==> config.mk <==
export PLATFORM = ihp-sg13g2
export DESIGN_NAME = load_store_unit
export DESIGN_NICKNAME = d
export VERILOG_FILES = /design/src/rtl/lsu_pkg.sv /design/src/rtl/lsu_load_align.sv /design/src/rtl/load_store_unit.sv
export SDC_FILE = /design/constraint.sdc
export NUM_CORES = 1
export LEC_CHECK = 0
export ABC_AREA = 1
export BUFFER_PORTS_ARGS = -buffer_cell sg13g2_buf_4
export CORE_MARGIN = 22
export CORE_UTILIZATION = 42
export CTS_BUF_LIST = sg13g2_buf_8
export DETAILED_ROUTE_END_ITERATION = 16
export PLACE_DENSITY = 0.68
export SLEW_MARGIN = 20
export SYNTH_ARGS = -nofsm -noshare
export SYNTH_HDL_FRONTEND = slang
export SYNTH_HIERARCHICAL = 1
export SYNTH_SLANG_ARGS = --single-unit
==> constraint.sdc <==
create_clock -name clk -period 1.4 [get_ports clk]
set_input_delay 0 -clock clk [delete_from_list [all_inputs] [get_ports clk]]
set_output_delay 0 -clock clk [all_outputs]
set_load 0.1 [all_outputs]
==> src/rtl/lsu_pkg.sv <==
// lsu_pkg: funct3 codes, FSM encoding, byte-enable patterns and store-enable helper for the load/store unit.
package lsu_pkg;
    localparam logic [2:0] F3_LB  = 3'b000;
    localparam logic [2:0] F3_LH  = 3'b001;
    localparam logic [2:0] F3_LW  = 3'b010;
    localparam logic [2:0] F3_LBU = 3'b100;
    localparam logic [2:0] F3_LHU = 3'b101;

    typedef enum logic [1:0] {S_IDLE, S_REQ, S_WAIT, S_DONE} state_t;

    localparam logic [3:0] BE_B   = 4'b0001;
    localparam logic [3:0] BE_HLO = 4'b0011;
    localparam logic [3:0] BE_HHI = 4'b1100;
    localparam logic [3:0] BE_W   = 4'b1111;

    function automatic logic [3:0] store_be(input logic [2:0] f3, input logic [1:0] a);
        return f3[1:0] == F3_LB[1:0] ? BE_B << a :
               f3[1:0] == F3_LH[1:0] ? (a[1] ? BE_HHI : BE_HLO) : BE_W;
    endfunction
endpackage

==> src/rtl/lsu_load_align.sv <==
// lsu_load_align: selects the addressed byte/halfword lane of a bus word and sign- or zero-extends it.
module lsu_load_align
    import lsu_pkg::*;
(
    input  logic [31:0] word_i,
    input  logic [1:0]  off_i,
    input  logic [2:0]  f3_i,
    output logic [31:0] value_o
);
    logic [7:0]  b;
    logic [15:0] h;

    assign b = word_i[8*off_i +: 8];
    assign h = off_i[1] ? word_i[31:16] : word_i[15:0];

    always_comb begin
        value_o = f3_i == F3_LB  ? {{24{b[7]}}, b}  :
                  f3_i == F3_LBU ? {24'b0, b}       :
                  f3_i == F3_LH  ? {{16{h[15]}}, h} :
                  f3_i == F3_LHU ? {16'b0, h}       : word_i;
    end
endmodule

==> src/rtl/load_store_unit.sv <==
// load_store_unit: one handshaked word bus transaction per core load/store, stalling the core until done; LSU_TIMEOUT_EN adds an abort timer.
module load_store_unit
    import lsu_pkg::*;
#(
    parameter int TIMEOUT_CYCLES = 16
) (
    input  logic        clk,
    input  logic        rst,
    input  logic        mem_read,
    input  logic        mem_write,
    input  logic [2:0]  funct3,
    input  logic [31:0] addr,
    input  logic [31:0] wdata,
    output logic [31:0] rdata,
    output logic        stall,
    output logic        fault,
    output logic        bus_req,
    output logic        bus_we,
    output logic [31:0] bus_addr,
    output logic [3:0]  bus_be,
    output logic [31:0] bus_wdata,
    input  logic        bus_gnt,
    input  logic        bus_rvalid,
    input  logic [31:0] bus_rdata,
    output logic        bus_err
);
    state_t      state_q, state_d;
    logic        we_q;
    logic [2:0]  f3_q;
    logic [1:0]  off_q;
    logic [31:0] addr_q, wdata_q, rdata_q, ld_val;
    logic [3:0]  be_q;
    logic        access, misalign, illegal, start, busy, tmo;

    assign access   = mem_read ^ mem_write;
    assign misalign = (funct3[1:0] == 2'b01 && addr[0]) || (funct3[1:0] == 2'b10 && addr[1:0] != 2'b00);
    assign illegal  = funct3 == 3'b011 || funct3[2:1] == 2'b11;
    assign fault    = (mem_read & mem_write) | ((mem_read | mem_write) & (misalign | illegal));
    assign start    = state_q == S_IDLE && access && !fault;

    always_ff @(posedge clk or negedge rst) begin
        if (!rst) state_q <= S_IDLE;
        else      state_q <= state_d;
    end

    always_comb begin
        state_d = state_q;
        case (state_q)
            S_IDLE:  state_d = start ? S_REQ : S_IDLE;
            S_REQ:   state_d = tmo ? S_DONE : bus_gnt ? (we_q ? S_DONE : S_WAIT) : S_REQ;
            S_WAIT:  state_d = (tmo || bus_rvalid) ? S_DONE : S_WAIT;
            default: state_d = S_IDLE;
        endcase
    end

    // stall is gated by reset so the core is released the moment reset asserts
    always_comb begin
        busy    = state_q == S_REQ || state_q == S_WAIT;
        bus_req = state_q == S_REQ;
        stall   = rst && (start || busy);
    end

    lsu_load_align u_align (
        .word_i  (bus_rdata),
        .off_i   (off_q),
        .f3_i    (f3_q),
        .value_o (ld_val)
    );

    always_ff @(posedge clk or negedge rst) begin
        if (!rst) begin
            we_q    <= 1'b0;
            f3_q    <= 3'b0;
            off_q   <= 2'b0;
            addr_q  <= '0;
            be_q    <= 4'b0;
            wdata_q <= '0;
            rdata_q <= '0;
        end else begin
            if (start) begin
                we_q    <= mem_write;
                f3_q    <= funct3;
                off_q   <= addr[1:0];
                addr_q  <= {addr[31:2], 2'b00};
                be_q    <= mem_write ? store_be(funct3, addr[1:0]) : BE_W;
                wdata_q <= funct3[1:0] == 2'b00 ? {4{wdata[7:0]}} :
                           funct3[1:0] == 2'b01 ? {2{wdata[15:0]}} : wdata;
            end
            if (state_q == S_WAIT && bus_rvalid) rdata_q <= ld_val;
            else if (tmo && !we_q)               rdata_q <= '0;
        end
    end

`ifdef LSU_TIMEOUT_EN
    localparam int CW = $clog2(TIMEOUT_CYCLES + 1);
    logic [CW-1:0] cnt_q;

    always_ff @(posedge clk or negedge rst) begin
        if (!rst)       cnt_q <= '0;
        else if (start) cnt_q <= '0;
        else if (busy)  cnt_q <= cnt_q + CW'(1);
    end

    assign tmo     = busy && cnt_q == CW'(TIMEOUT_CYCLES - 1);
    assign bus_err = tmo;
`else
    assign tmo     = 1'b0;
    assign bus_err = tmo & (TIMEOUT_CYCLES > 0);
`endif

    assign rdata     = rdata_q;
    assign bus_we    = we_q;
    assign bus_addr  = addr_q;
    assign bus_be    = be_q;
    assign bus_wdata = wdata_q;
endmodule
**Yosys cells after proc, flatten, opt, wreduce, memory -nomap -nowiden**

Index checks and enable logic that the tools add are counted.

- Register bits after elaboration: 106
- Input bits: 105
- Output and inout bits: 105
- Logic and storage cells: 57

- Reductions and logical operators: 15
- Eq/ne operators: 9
- Shift operators: 2
- Bitwise logic cells: 6
- Muxes and demuxes: 17

Operator list:

| kind | number |
|---|---|
| 32-bit two-way mux | 7 |
| 32-bit by 6-bit indexed part select with 8-bit output | 1 |
| 16-bit two-way mux | 1 |
| 4-bit two-way mux | 4 |
| 2-bit == test, second input constant | 3 |
| 3-bit == test, second input constant | 2 |
| 1-bit logical AND | 6 |
| 2-bit one-hot mux with 3 select lines | 1 |
| 2-bit by 1-bit == test with 1-bit output, second input constant | 2 |
| 2-bit logical NOT | 2 |
| 1-bit logical OR | 4 |
| 1-bit by 2-bit << shifter with 4-bit output, first input constant | 1 |
| 3-bit by 1-bit == test with 1-bit output, second input constant | 1 |
| 3-bit by 2-bit == test with 1-bit output, second input constant | 1 |
| 3-bit logical NOT | 1 |
| 1-bit two-way mux | 3 |
| 1-bit bitwise OR | 3 |
| 1-bit bitwise AND | 2 |
| 2-bit two-way mux | 1 |
| 2-bit nonzero test | 1 |
| 1-bit logical NOT | 1 |
| 1-bit XOR | 1 |

**Logic depth before layout (Yosys ltp)**

Gate-level depths: netlist of run 1.

- Depth after elaboration: 10
- Gate-level depth with buffers: 10
- Depth with buffers taken out: 8

**Cells and area by module**

Netlist of run 1, hierarchy kept.

By module, submodules not included:

| module | times used | area an instance (µm²) | seq. area each (µm²) | cells an instance |
|---|---|---|---|---|
| load_store_unit | 1 | 9453.0 | 5192.8 | 493 |
| lsu_load_align | 1 | 1422.4 | 0.0 | 164 |

**Worst setup path before layout of run 1**

Ideal clock, no wire load.

- Kind: flip-flop to output port
- From: register state_q[0]
- To: output stall
- Stages on the path, launching flop included: 5
- Setup slack: -310 ps
- Required time: 1400 ps
- Data arrival time: 1710 ps
- Buffers on the path: 0
- Cell sequence: dfrbpq_1 inv_1 nor2_1 nor2_1 a21oi_1

- Elaborated cells on any way between the ends: 8
- Classes of those cells: eq/ne (2); reduce/logical (6)

RTL lines:

| item | line | RTL |
|---|---|---|
| start, declared | load_store_unit.sv:27 | `state_t state_q, state_d;` |
| start signal, assigned | load_store_unit.sv:43 | `else state_q <= state_d;` |
| 2-bit by 1-bit == test with 1-bit output | -- |  |
| net bus_req | load_store_unit.sv:17 | `output logic bus_req,` |
| 1-bit logical OR | load_store_unit.sv:58 | `busy = state_q == S_REQ \|\| state_q == S_WAIT;` |
| 1-bit logical OR | load_store_unit.sv:60 | `stall = rst && (start \|\| busy);` |
| 1-bit logical AND | load_store_unit.sv:60 |  |
| end, declared | load_store_unit.sv:15 | `output logic stall,` |

The timed path passes the listed nets, and every way through them passes these cells.

**Final worst setup path of run 1**

- From: input funct3[0]
- To: register addr_q[21] (netlist: bus_addr[21])

- Word-level cells in the longest chain between the ends: 8
- Elaborated cells on any way between the ends: 12
- Classes of those cells: eq/ne (3); bitwise (3); reduce/logical (6)

RTL lines:

| item | line | RTL |
|---|---|---|
| start, declared | load_store_unit.sv:11 | `input logic [2:0] funct3,` |
| 2-bit by 1-bit == test with 1-bit output or 2-bit == test (tied branches) | load_store_unit.sv:36 | `assign misalign = (funct3[1:0] == 2'b01 && addr[0]) \|\| (funct3[1:0] == 2'b10 && addr[1:0] != 2'b00);` |
| 1-bit logical AND | load_store_unit.sv:36 |  |
| 1-bit logical OR | load_store_unit.sv:36 |  |
| 1-bit bitwise OR (*) | load_store_unit.sv:38 | `assign fault = (mem_read & mem_write) \| ((mem_read \| mem_write) & (misalign \| illegal));` |
| 1-bit bitwise AND (*) | load_store_unit.sv:38 |  |
| 1-bit bitwise OR (*) | load_store_unit.sv:38 |  |
| 1-bit logical NOT (*) | load_store_unit.sv:39 | `assign start = state_q == S_IDLE && access && !fault;` |
| 1-bit logical AND (*) | load_store_unit.sv:39 |  |
| end signal, assigned | load_store_unit.sv:84 | `addr_q <= {addr[31:2], 2'b00};` |
| end, declared | load_store_unit.sv:31 | `logic [31:0] addr_q, wdata_q, rdata_q, ld_val;` |

Mark *: on every way between the ends. The rest lies on a longest branch, timed or not.
A chain may end at the register's enable or synchronous reset.

==> report_table.html, run 1 <==
<table>
<tr><th>Metric</th><th>Value</th></tr>
<tr><th colspan="2">STA</th></tr>
<tr><td>Setup-violating endpoint count in the final report</td><td>0</td></tr>
<tr><td>Pins over their slew limit</td><td>0</td></tr>
<tr><td>Setup repair after global routing missed its margin</td><td>no</td></tr>
<tr><td>Transition time at the pin with the least slew margin</td><td>255.5 ps</td></tr>
<tr><td>Max-fanout violation count</td><td>1</td></tr>
<tr><td>Clock period minus worst slack</td><td>1294 ps</td></tr>
<tr><td>Setup total negative slack</td><td>0 ps</td></tr>
<tr><td>Worst Skew</td><td>12.32 ps</td></tr>
<tr><td>Relative slew slack</td><td>0.8981</td></tr>
<tr><td>Final Hold Fails</td><td>0</td></tr>
<tr><td>Share of the clock period used by the worst path after layout</td><td>0.9245</td></tr>
<tr><td>Fmax</td><td>772.6 MHz</td></tr>
<tr><th colspan="2">Drt</th></tr>
<tr><td>Uppermost metal layer occupied by signal nets</td><td>Metal5</td></tr>
<tr><td>Count of vias placed by the detailed router</td><td>5,392</td></tr>
<tr><td>Metal3 layer wire length in the routed design</td><td>13.07 mm</td></tr>
<tr><td>Via-per-instance ratio</td><td>5.547</td></tr>
<tr><td>Number of nets still failing antenna checks after routing</td><td>0</td></tr>
<tr><td>Metal2 routed wirelength after detailed routing</td><td>13.75 mm</td></tr>
<tr><td>Drt wl/cell</td><td>28.28 um</td></tr>
<tr><td>Metal4 Routed Length</td><td>614 um</td></tr>
<tr><td>Total iterations of the first detailed-routing run</td><td>5</td></tr>
<tr><td>Detailed-route DRC error count</td><td>0</td></tr>
<tr><td>Number of DRC violations after detailed-routing iteration 0</td><td>385</td></tr>
<tr><td>Total Routed Length</td><td>27.49 mm</td></tr>
<tr><th colspan="2">Placement</th></tr>
<tr><td>Routability Congestion</td><td>0.5965</td></tr>
<tr><td>Detailed placer's ending HPWL</td><td>22.76 mm</td></tr>
<tr><td>Buffers added on ports</td><td>206</td></tr>
<tr><td>Placement Cell Area</td><td>13,710 um^2</td></tr>
<tr><th colspan="2">GRT</th></tr>
<tr><td>Total GRT Usage</td><td>0.08817</td></tr>
<tr><td>Global-route wire length before repair</td><td>41.76 mm</td></tr>
<tr><td>Residual overflow from global routing</td><td>0</td></tr>
<tr><td>Number of antenna violations at the first check in global routing</td><td>0</td></tr>
<tr><td>Via count of the first global-routing pass</td><td>5,829</td></tr>
<tr><td>Maximum number of pins on one net before global-route repair</td><td>17</td></tr>
<tr><th colspan="2">Synthesis</th></tr>
<tr><td>Share of the synthesized netlist area taken by xor and xnor gates</td><td>0</td></tr>
<tr><td>Fraction of synthesized area in multiplexers</td><td>0.06673</td></tr>
<tr><td>Count of different cell masters after synthesis</td><td>23</td></tr>
<tr><td>Most frequent cell after synthesis</td><td>sg13g2_nand2_2</td></tr>
<tr><td>Post-synth design cell area</td><td>10,880 um^2</td></tr>
<tr><td>Most area-hungry cell type in the Yosys netlist</td><td>sg13g2_dfrbpq_1</td></tr>
<tr><td>Leading register cell type out of synthesis</td><td>sg13g2_dfrbpq_1</td></tr>
<tr><td>Ys Warns</td><td>4</td></tr>
<tr><td>Synthesized area per cell</td><td>16.55 um^2</td></tr>
<tr><td>Fraction of the yosys area taken by sequential cells</td><td>0.4775</td></tr>
<tr><td>Post-Synthesis Cells</td><td>657</td></tr>
<tr><td>Share of synthesized cell area in and, or, nand and nor gates</td><td>0.2973</td></tr>
<tr><td>Leading post-synthesis cells by cell area</td><td>sg13g2_dfrbpq_1 48%, sg13g2_nand2_2 12%, sg13g2_nand3_1 9.5%</td></tr>
<tr><td>Flip-flop and latch count after synthesis</td><td>106</td></tr>
<tr><td>Share of the synthesized area in compound gates (AO/OA/AOI/OAI)</td><td>0.06039</td></tr>
<tr><td>Most instantiated cells after synthesis</td><td>123 x sg13g2_nand2_2, 114 x sg13g2_nand3_1, 106 x sg13g2_dfrbpq_1, 90 x sg13g2_nand2_1, 49 x sg13g2_o21ai_1</td></tr>
<tr><td>Dominant combinational cell family by area after synthesis</td><td>simple AND/OR/NAND/NOR gates</td></tr>
<tr><td>Portion of synthesized cell area occupied by the leading cell type</td><td>0.4775</td></tr>
<tr><th colspan="2">Clocking</th></tr>
<tr><td>Clock tree buffer depth</td><td>2</td></tr>
<tr><td>Number of clock buffers inserted by TritonCTS</td><td>17</td></tr>
<tr><td>Sinks on the clock net</td><td>106</td></tr>
<tr><td>CTS root buffer</td><td>sg13g2_buf_8</td></tr>
<tr><td>Number of buffers inserted to repair setup after CTS</td><td>0</td></tr>
<tr><td>Number of H-tree levels</td><td>4</td></tr>
<tr><td>Clock latency reported for the late side of the worst-skew pair</td><td>240 ps</td></tr>
<tr><td>Clock transition at path regs</td><td>30 ps</td></tr>
<tr><td>Clock tree from TritonCTS</td><td>done</td></tr>
<tr><th colspan="2">Final layout</th></tr>
<tr><td>Total number of nets in the final design</td><td>1,073</td></tr>
<tr><td>Synth-to-layout area growth</td><td>36.95%</td></tr>
<tr><td>Share of post-route cells with drive strength above 1</td><td>0.3755</td></tr>
<tr><td>Number of diodes</td><td>0</td></tr>
<tr><td>Finished layout cell area</td><td>14,890 um^2</td></tr>
<tr><th colspan="2">Setup path</th></tr>
<tr><td>Category of the critical setup timing path</td><td>input port to flip-flop</td></tr>
<tr><td>Critical path startpoint</td><td>funct3[0]</td></tr>
<tr><td>Kind of capture point of the worst setup path</td><td>flip-flop</td></tr>
<tr><td>Data arrival time at the worst-slack endpoint</td><td>1410 ps</td></tr>
<tr><td>Worst flop-to-flop path startpoint</td><td>off_q[0]</td></tr>
<tr><td>Data required time of the critical path</td><td>1520 ps</td></tr>
<tr><td>Setup crit start kind</td><td>input port</td></tr>
<tr><td>Biggest fanout along the worst timing path</td><td>8</td></tr>
<tr><th colspan="2">Floorplanning</th></tr>
<tr><td>Number of placement rows</td><td>42</td></tr>
<tr><td>Chip width</td><td>204.9 um</td></tr>
<tr><td>Core Box Area</td><td>25,530 um^2</td></tr>
<tr><td>Die height</td><td>204.9 um</td></tr>
<tr><td>Number of top-level design ports</td><td>210</td></tr>
<tr><td>Die area</td><td>41,990 um^2</td></tr>
<tr><td># Taps</td><td>0</td></tr>
<tr><td>Initial core utilization</td><td>0.4260</td></tr>
<tr><th colspan="2">Status</th></tr>
<tr><td>Violated checks</td><td>max-fanout violations</td></tr>
<tr><td>Run status</td><td>finished, violations left</td></tr>
<tr><th colspan="2">Pwr</th></tr>
<tr><td>Total power density per cell area</td><td>1194 nW/um^2</td></tr>
<tr><td>Maximum resistive drop on vdd</td><td>16.27 mV</td></tr>
<tr><td>Cell leakage power</td><td>801.4 nW</td></tr>
<tr><td>Power after layout</td><td>0.01779 W</td></tr>
<tr><th colspan="2">Flow run</th></tr>
<tr><td>Count of maximum capacitance violations</td><td>0</td></tr>
<tr><th colspan="2">Worst hold path</th></tr>
<tr><td>Worst Min Path Start</td><td>wdata[12]</td></tr>
<tr><td>Tightest Hold Check Type</td><td>input port to flip-flop</td></tr>
</table>
## cells by family after synthesis
group,count (synthesis)
AOI/OAI and AO/OA,72
buffers and inverters,87
DFF,106
muxes,40
other,1
and+or+nand+nor,351
## worst paths after layout
kind / slack [ps] / cells after the start / endpoint
setup / recovery: 110 / 9 / bus_addr[21]
hold / removal: 50 / 5 / bus_wdata[12]
setup reg to reg: 180 / 7 / rdata[27]
hold reg to reg: 290 / 2 / bus_addr[26]
max in group asynchronous: 560 / 4 / bus_wdata[5]
min in group asynchronous: 350 / 2 / bus_wdata[25]
## worst max-delay path: stages
cell	delay, ps
sg13g2_dlygate4sd3_1	380
sg13g2_buf_4	100
sg13g2_nor2_1	90
sg13g2_a21oi_1	100
sg13g2_nor2_2	130
sg13g2_buf_1	200
sg13g2_buf_1	210
sg13g2_nand3_1	150
sg13g2_nand2_2	60
## report_power, final
part / internal [W] / switching [W] / total [W]
Clock: 0.000898 / 0.000721 / 0.00162
Sequential: 0.00606 / 0.000677 / 0.00674
Combinational: 0.00274 / 0.00669 / 0.00943
## metal layers
metal / vias to the layer above / GRT usage
Metal3: 121 / 0.1502
Metal2: 2399 / 0.2086
Metal4: 8 / 0
Metal5: - / 0
Metal1: 2864 / -
## cell usage in the layout (no fill, tap or decap), types with 6 or more instances in the layout
| cell type | n |
|---|---|
| sg13g2_buf_4 | 206 |
| sg13g2_nand2_2 | 123 |
| sg13g2_nand3_1 | 114 |
| sg13g2_dfrbpq_1 | 106 |
| sg13g2_nand2_1 | 90 |
| sg13g2_buf_1 | 81 |
| sg13g2_o21ai_1 | 49 |
| sg13g2_dlygate4sd3_1 | 46 |
| sg13g2_mux2_1 | 40 |
| sg13g2_inv_1 | 39 |
| sg13g2_a21oi_1 | 20 |
| sg13g2_buf_8 | 18 |
| sg13g2_nor2_1 | 13 |
| sg13g2_buf_2 | 7 |
| sg13g2_nor2_2 | 6 |
## registers in the layout, indices dropped and copies added (netlist names)
name,count
bus_addr,30
bus_be,4
bus_wdata,32
bus_we,1
f3_q,3
off_q,2
rdata,32
state_q,2
## final cells by class
type                    instances  area [um^2]
clock inverters                 6        32.66
multi-input cells             463         4625
clock buffers                  17        401.0
inverters                      36        205.0
flip-flops and latches        106         5193
tie cells                       3        21.77
repair buffers                341         4416
fillers                      1322        10630
## repair_timing
item,4_1_cts,5_1_grt
gates resized for setup,0,1
setup endpoints to repair,0,1
hold buffers,46,0
endpoints found under the hold margin,46,0
## metrics by stage
stage | setup slack (ps) | hold slack (ps) | instances | utilization
global placement | 251.6 | 176.8 | 903 | 0.5370
floorplan | 310.2 | 97.01 | 659 | -
global route | 14.13 | 40.55 | 972 | 0.5834
detailed placement | 183.8 | 178.2 | 903 | 0.5370
finish | 105.7 | 50.49 | 972 | 0.5834
CTS | 109.9 | 39.75 | 972 | 0.5834
Note: power is estimated with default switching activity, not from simulation.
==> inputs of run 2 (changes only) <==
--- a/config.mk
+++ b/config.mk
@@ -6,7 +6,7 @@
 export NUM_CORES = 1
 export LEC_CHECK = 0
 export ABC_AREA = 1
-export BUFFER_PORTS_ARGS = -buffer_cell sg13g2_buf_4
+export BUFFER_PORTS_ARGS = -buffer_cell sg13g2_buf_2
 export CORE_MARGIN = 22
 export CORE_UTILIZATION = 42
 export CTS_BUF_LIST = sg13g2_buf_8
==> run 2 against run 1 <==
  * Global-route usage fell by 0.35 points
  * Sequential power fell by 1%
  * The flow still finishes with violations (max-fanout violations)
  * Routed wire length fell by 2.0%
  * Maximum frequency rose by 0.40%
  * Power fell by 4.1%
  * Largest power group unchanged
  * Core utilization fell by 4.1 points
  * Final cell count did not move
==> report_table.html, run 2 (synthesized netlist as in run 1, its figures left out) <==
<table>
<tr><th>Metric</th><th>Value</th></tr>
<tr><th colspan="2">Setup path</th></tr>
<tr><td>Category of the critical setup timing path</td><td>input port to flip-flop</td></tr>
<tr><td>Kind of capture point of the worst setup path</td><td>flip-flop</td></tr>
<tr><td>Critical path startpoint</td><td>funct3[0]</td></tr>
<tr><td>Endpoint of the worst register-to-register path</td><td>bus_addr[31]</td></tr>
<tr><td>Setup crit start kind</td><td>input port</td></tr>
<tr><td>Biggest fanout along the worst timing path</td><td>8 (unchanged)</td></tr>
<tr><td>Path depth of the worst reg2reg path</td><td>9 (+2)</td></tr>
<tr><td>Worst flop-to-flop path startpoint</td><td>state_q[1]</td></tr>
<tr><td>Data required time of the critical path</td><td>1510 ps (about the same)</td></tr>
<tr><td>Worst setup slack for register-to-register paths</td><td>210 ps (+30 ps)</td></tr>
<tr><td>Data arrival time at the worst-slack endpoint</td><td>1400 ps (about the same)</td></tr>
<tr><td>Capturing element of the worst setup path</td><td>bus_wdata[31]</td></tr>
<tr><th colspan="2">Final layout</th></tr>
<tr><td>Number of diodes</td><td>0 (unchanged)</td></tr>
<tr><td>Commonest cells after routing, fill and taps aside</td><td>217 x sg13g2_buf_2, 123 x sg13g2_nand2_2, 114 x sg13g2_nand3_1</td></tr>
<tr><td>Synth-to-layout area growth</td><td>27.43%</td></tr>
<tr><td>Share of post-route cells with drive strength above 1</td><td>0.3858 (+0.01029)</td></tr>
<tr><td>Layout filler cell count</td><td>1,443 (+9.2%)</td></tr>
<tr><td>Most frequent standard cell in the layout excluding fill and tap cells</td><td>sg13g2_buf_2</td></tr>
<tr><td>Total number of nets in the final design</td><td>1,073 (unchanged)</td></tr>
<tr><th colspan="2">Clocking</th></tr>
<tr><td>Number of H-tree levels</td><td>4 (unchanged)</td></tr>
<tr><td>Clock tree buffer depth</td><td>2 (unchanged)</td></tr>
<tr><td>Sinks on the clock net</td><td>106 (unchanged)</td></tr>
<tr><td>Clock tree from TritonCTS</td><td>done</td></tr>
<tr><td>Clock latency reported for the late side of the worst-skew pair</td><td>240 ps (about the same)</td></tr>
<tr><td>Number of clock buffers inserted by TritonCTS</td><td>17 (unchanged)</td></tr>
<tr><td>Clock transition at path regs</td><td>30 ps (about the same)</td></tr>
<tr><td>CTS root buffer</td><td>sg13g2_buf_8</td></tr>
<tr><th colspan="2">Placement</th></tr>
<tr><td>Routability Congestion</td><td>0.5898 (-1.1%)</td></tr>
<tr><td>Buffers added on ports</td><td>206 (unchanged)</td></tr>
<tr><td>Detailed placer's ending HPWL</td><td>21.69 mm (-4.7%)</td></tr>
<tr><td>Pre-CTS setup slack</td><td>226.4 ps (+42.61 ps)</td></tr>
<tr><th colspan="2">STA</th></tr>
<tr><td>Pins over their slew limit</td><td>0 (unchanged)</td></tr>
<tr><td>Share of the clock period used by the worst path after layout</td><td>0.9208 (-0.003704)</td></tr>
<tr><td>Max-fanout violation count</td><td>1 (unchanged)</td></tr>
<tr><td>Transition time at the pin with the least slew margin</td><td>260.3 ps (+4.810 ps)</td></tr>
<tr><td>Setup repair after global routing missed its margin</td><td>no</td></tr>
<tr><td>Relative slew slack</td><td>0.8962 (-0.001918)</td></tr>
<tr><td>Final Hold Fails</td><td>0 (unchanged)</td></tr>
<tr><td>Worst setup slack after layout</td><td>110.9 ps (+5.186 ps)</td></tr>
<tr><td>Setup total negative slack</td><td>0 ps (unchanged)</td></tr>
<tr><td>Setup-violating endpoint count in the final report</td><td>0 (unchanged)</td></tr>
<tr><td>Worst Skew</td><td>4.424 ps (-7.899 ps)</td></tr>
<tr><td>Fmax</td><td>775.8 MHz (+0.40%)</td></tr>
<tr><td>Clock period minus worst slack</td><td>1289 ps (-5.186 ps)</td></tr>
<tr><th colspan="2">GRT</th></tr>
<tr><td>Metal4 usage in global routing</td><td>0 (unchanged)</td></tr>
<tr><td>Via count of the first global-routing pass</td><td>5,754 (-1.3%)</td></tr>
<tr><td>Number of antenna violations at the first check in global routing</td><td>0 (unchanged)</td></tr>
<tr><td>Global Route Metal3 Usage</td><td>0.1489 (-0.001310)</td></tr>
<tr><td>Busiest layer in global routing</td><td>Metal2</td></tr>
<tr><td>Residual overflow from global routing</td><td>0 (unchanged)</td></tr>
<tr><td>Global-route wire length before repair</td><td>39.99 mm (-4.2%)</td></tr>
<tr><td>Total GRT Usage</td><td>0.08463 (-0.003541)</td></tr>
<tr><td>Metal2 Usage GRT</td><td>0.1942 (-0.01447)</td></tr>
<tr><td>Maximum number of pins on one net before global-route repair</td><td>17 (unchanged)</td></tr>
<tr><th colspan="2">Floorplanning</th></tr>
<tr><td>Core Box Area</td><td>25,530 um^2 (unchanged)</td></tr>
<tr><td>Number of placement rows</td><td>42 (unchanged)</td></tr>
<tr><td>Number of top-level design ports</td><td>210 (unchanged)</td></tr>
<tr><td>Initial core utilization</td><td>0.4260 (unchanged)</td></tr>
<tr><td>Chip width</td><td>204.9 um (unchanged)</td></tr>
<tr><td># Taps</td><td>0 (unchanged)</td></tr>
<tr><td>Die area</td><td>41,990 um^2 (unchanged)</td></tr>
<tr><td>Die height</td><td>204.9 um (unchanged)</td></tr>
<tr><th colspan="2">Drt</th></tr>
<tr><td>Via-per-instance ratio</td><td>5.572 (+0.45%)</td></tr>
<tr><td>Number of DRC violations after detailed-routing iteration 0</td><td>219 (-43%)</td></tr>
<tr><td>Drt wl/cell</td><td>27.73 um (-2.0%)</td></tr>
<tr><td>Count of vias placed by the detailed router</td><td>5,416 (+0.45%)</td></tr>
<tr><td>Total Routed Length</td><td>26.96 mm (-2.0%)</td></tr>
<tr><td>Number of nets still failing antenna checks after routing</td><td>0 (unchanged)</td></tr>
<tr><td>Detailed-route DRC error count</td><td>0 (unchanged)</td></tr>
<tr><td>Total iterations of the first detailed-routing run</td><td>5 (unchanged)</td></tr>
<tr><th colspan="2">Pwr</th></tr>
<tr><td>Total power density per cell area</td><td>1231 nW/um^2 (+3.1%)</td></tr>
<tr><td>Maximum resistive drop on vdd</td><td>14.13 mV (-13%)</td></tr>
<tr><td>Cell leakage power</td><td>829.2 nW (+3.5%)</td></tr>
<tr><td>Power after layout</td><td>0.01706 W (-4.1%)</td></tr>
<tr><th colspan="2">Status</th></tr>
<tr><td>Run status</td><td>finished, violations left</td></tr>
<tr><td>Violated checks</td><td>max-fanout violations</td></tr>
<tr><th colspan="2">Flow run</th></tr>
<tr><td>Count of maximum capacitance violations</td><td>0 (unchanged)</td></tr>
<tr><th colspan="2">Worst hold path</th></tr>
<tr><td>Tightest Hold Check Type</td><td>input port to async pin</td></tr>
</table>
[run 2: cell types whose count changed in the layout (fill, tap and decap cells not counted)]
cell                  before  now
sg13g2_buf_1              81   73
sg13g2_buf_2               7  217
sg13g2_dlygate4sd3_1      46   44
sg13g2_buf_8              18   17
sg13g2_buf_16              0    2
sg13g2_buf_4             206    5
[run 2: worst max-delay path: stages]
cell	delay (ps)
sg13g2_dlygate4sd3_1	390
sg13g2_buf_2	130
sg13g2_nor2_1	100
sg13g2_a21oi_1	100
sg13g2_nor2_2	80
sg13g2_buf_1	120
sg13g2_buf_2	130
sg13g2_buf_1	170
sg13g2_nand3_1	130
sg13g2_nand2_2	50
[run 2: how the worst min path moves through the flow]
stage,startpoint,end,slack (ps),depth (start not counted)
detailed placement,addr[28],bus_addr[28],180,3
finish,rst,bus_addr[15],30,1
CTS,rst,bus_addr[15],10,1
global placement,addr[30],bus_addr[30],180,3
floorplan,rst,bus_addr[10],100,0
global route,rst,bus_addr[15],10,1
[run 2: layer usage]
metal | up-vias | routed length [um]
Metal5 | - | 7
Metal4 | 2 | 441
Metal3 | 97 | 13040
Metal2 | 2460 | 13470
Metal1 | 2857 | -
[run 2: power by group]
part / total, W / internal (W) / switching [W]
sequential: 0.00665 / 0.00606 / 0.000593
combinational: 0.00877 / 0.00212 / 0.00665
clock: 0.00164 / 0.000899 / 0.000737
[run 2: timing repair]
item	4_1_cts	5_1_grt
gates resized for setup	0	1
hold buffers	44	0
endpoints found under the setup margin	0	2
hold endpoints to repair	44	0
setup buffers	0	4
[run 2: area by class of cell]
type                    instances  area, um^2  share of cell area
tie cells                       3       21.77            0.001571
clock inverters                 6       32.66            0.002357
multi-input cells             463        4625              0.3337
clock buffers                  17       401.0             0.02893
flip-flops and latches        106        5193              0.3747
inverters                      36       205.0             0.01479
repair buffers                341        3380              0.2439
[run 2: through the flow]
stage | area (um^2) | instances | util | hold WS (ps)
after floorplan | 10900 | 659 | - | 97.01
after global placement | 12680 | 901 | 0.4965 | 177.7
after detailed placement | 12680 | 901 | 0.4965 | 181.1
after CTS | 13830 | 968 | 0.5416 | 14.40
after global routing | 13860 | 972 | 0.5429 | 10.74
final | 13860 | 972 | 0.5429 | 28.63
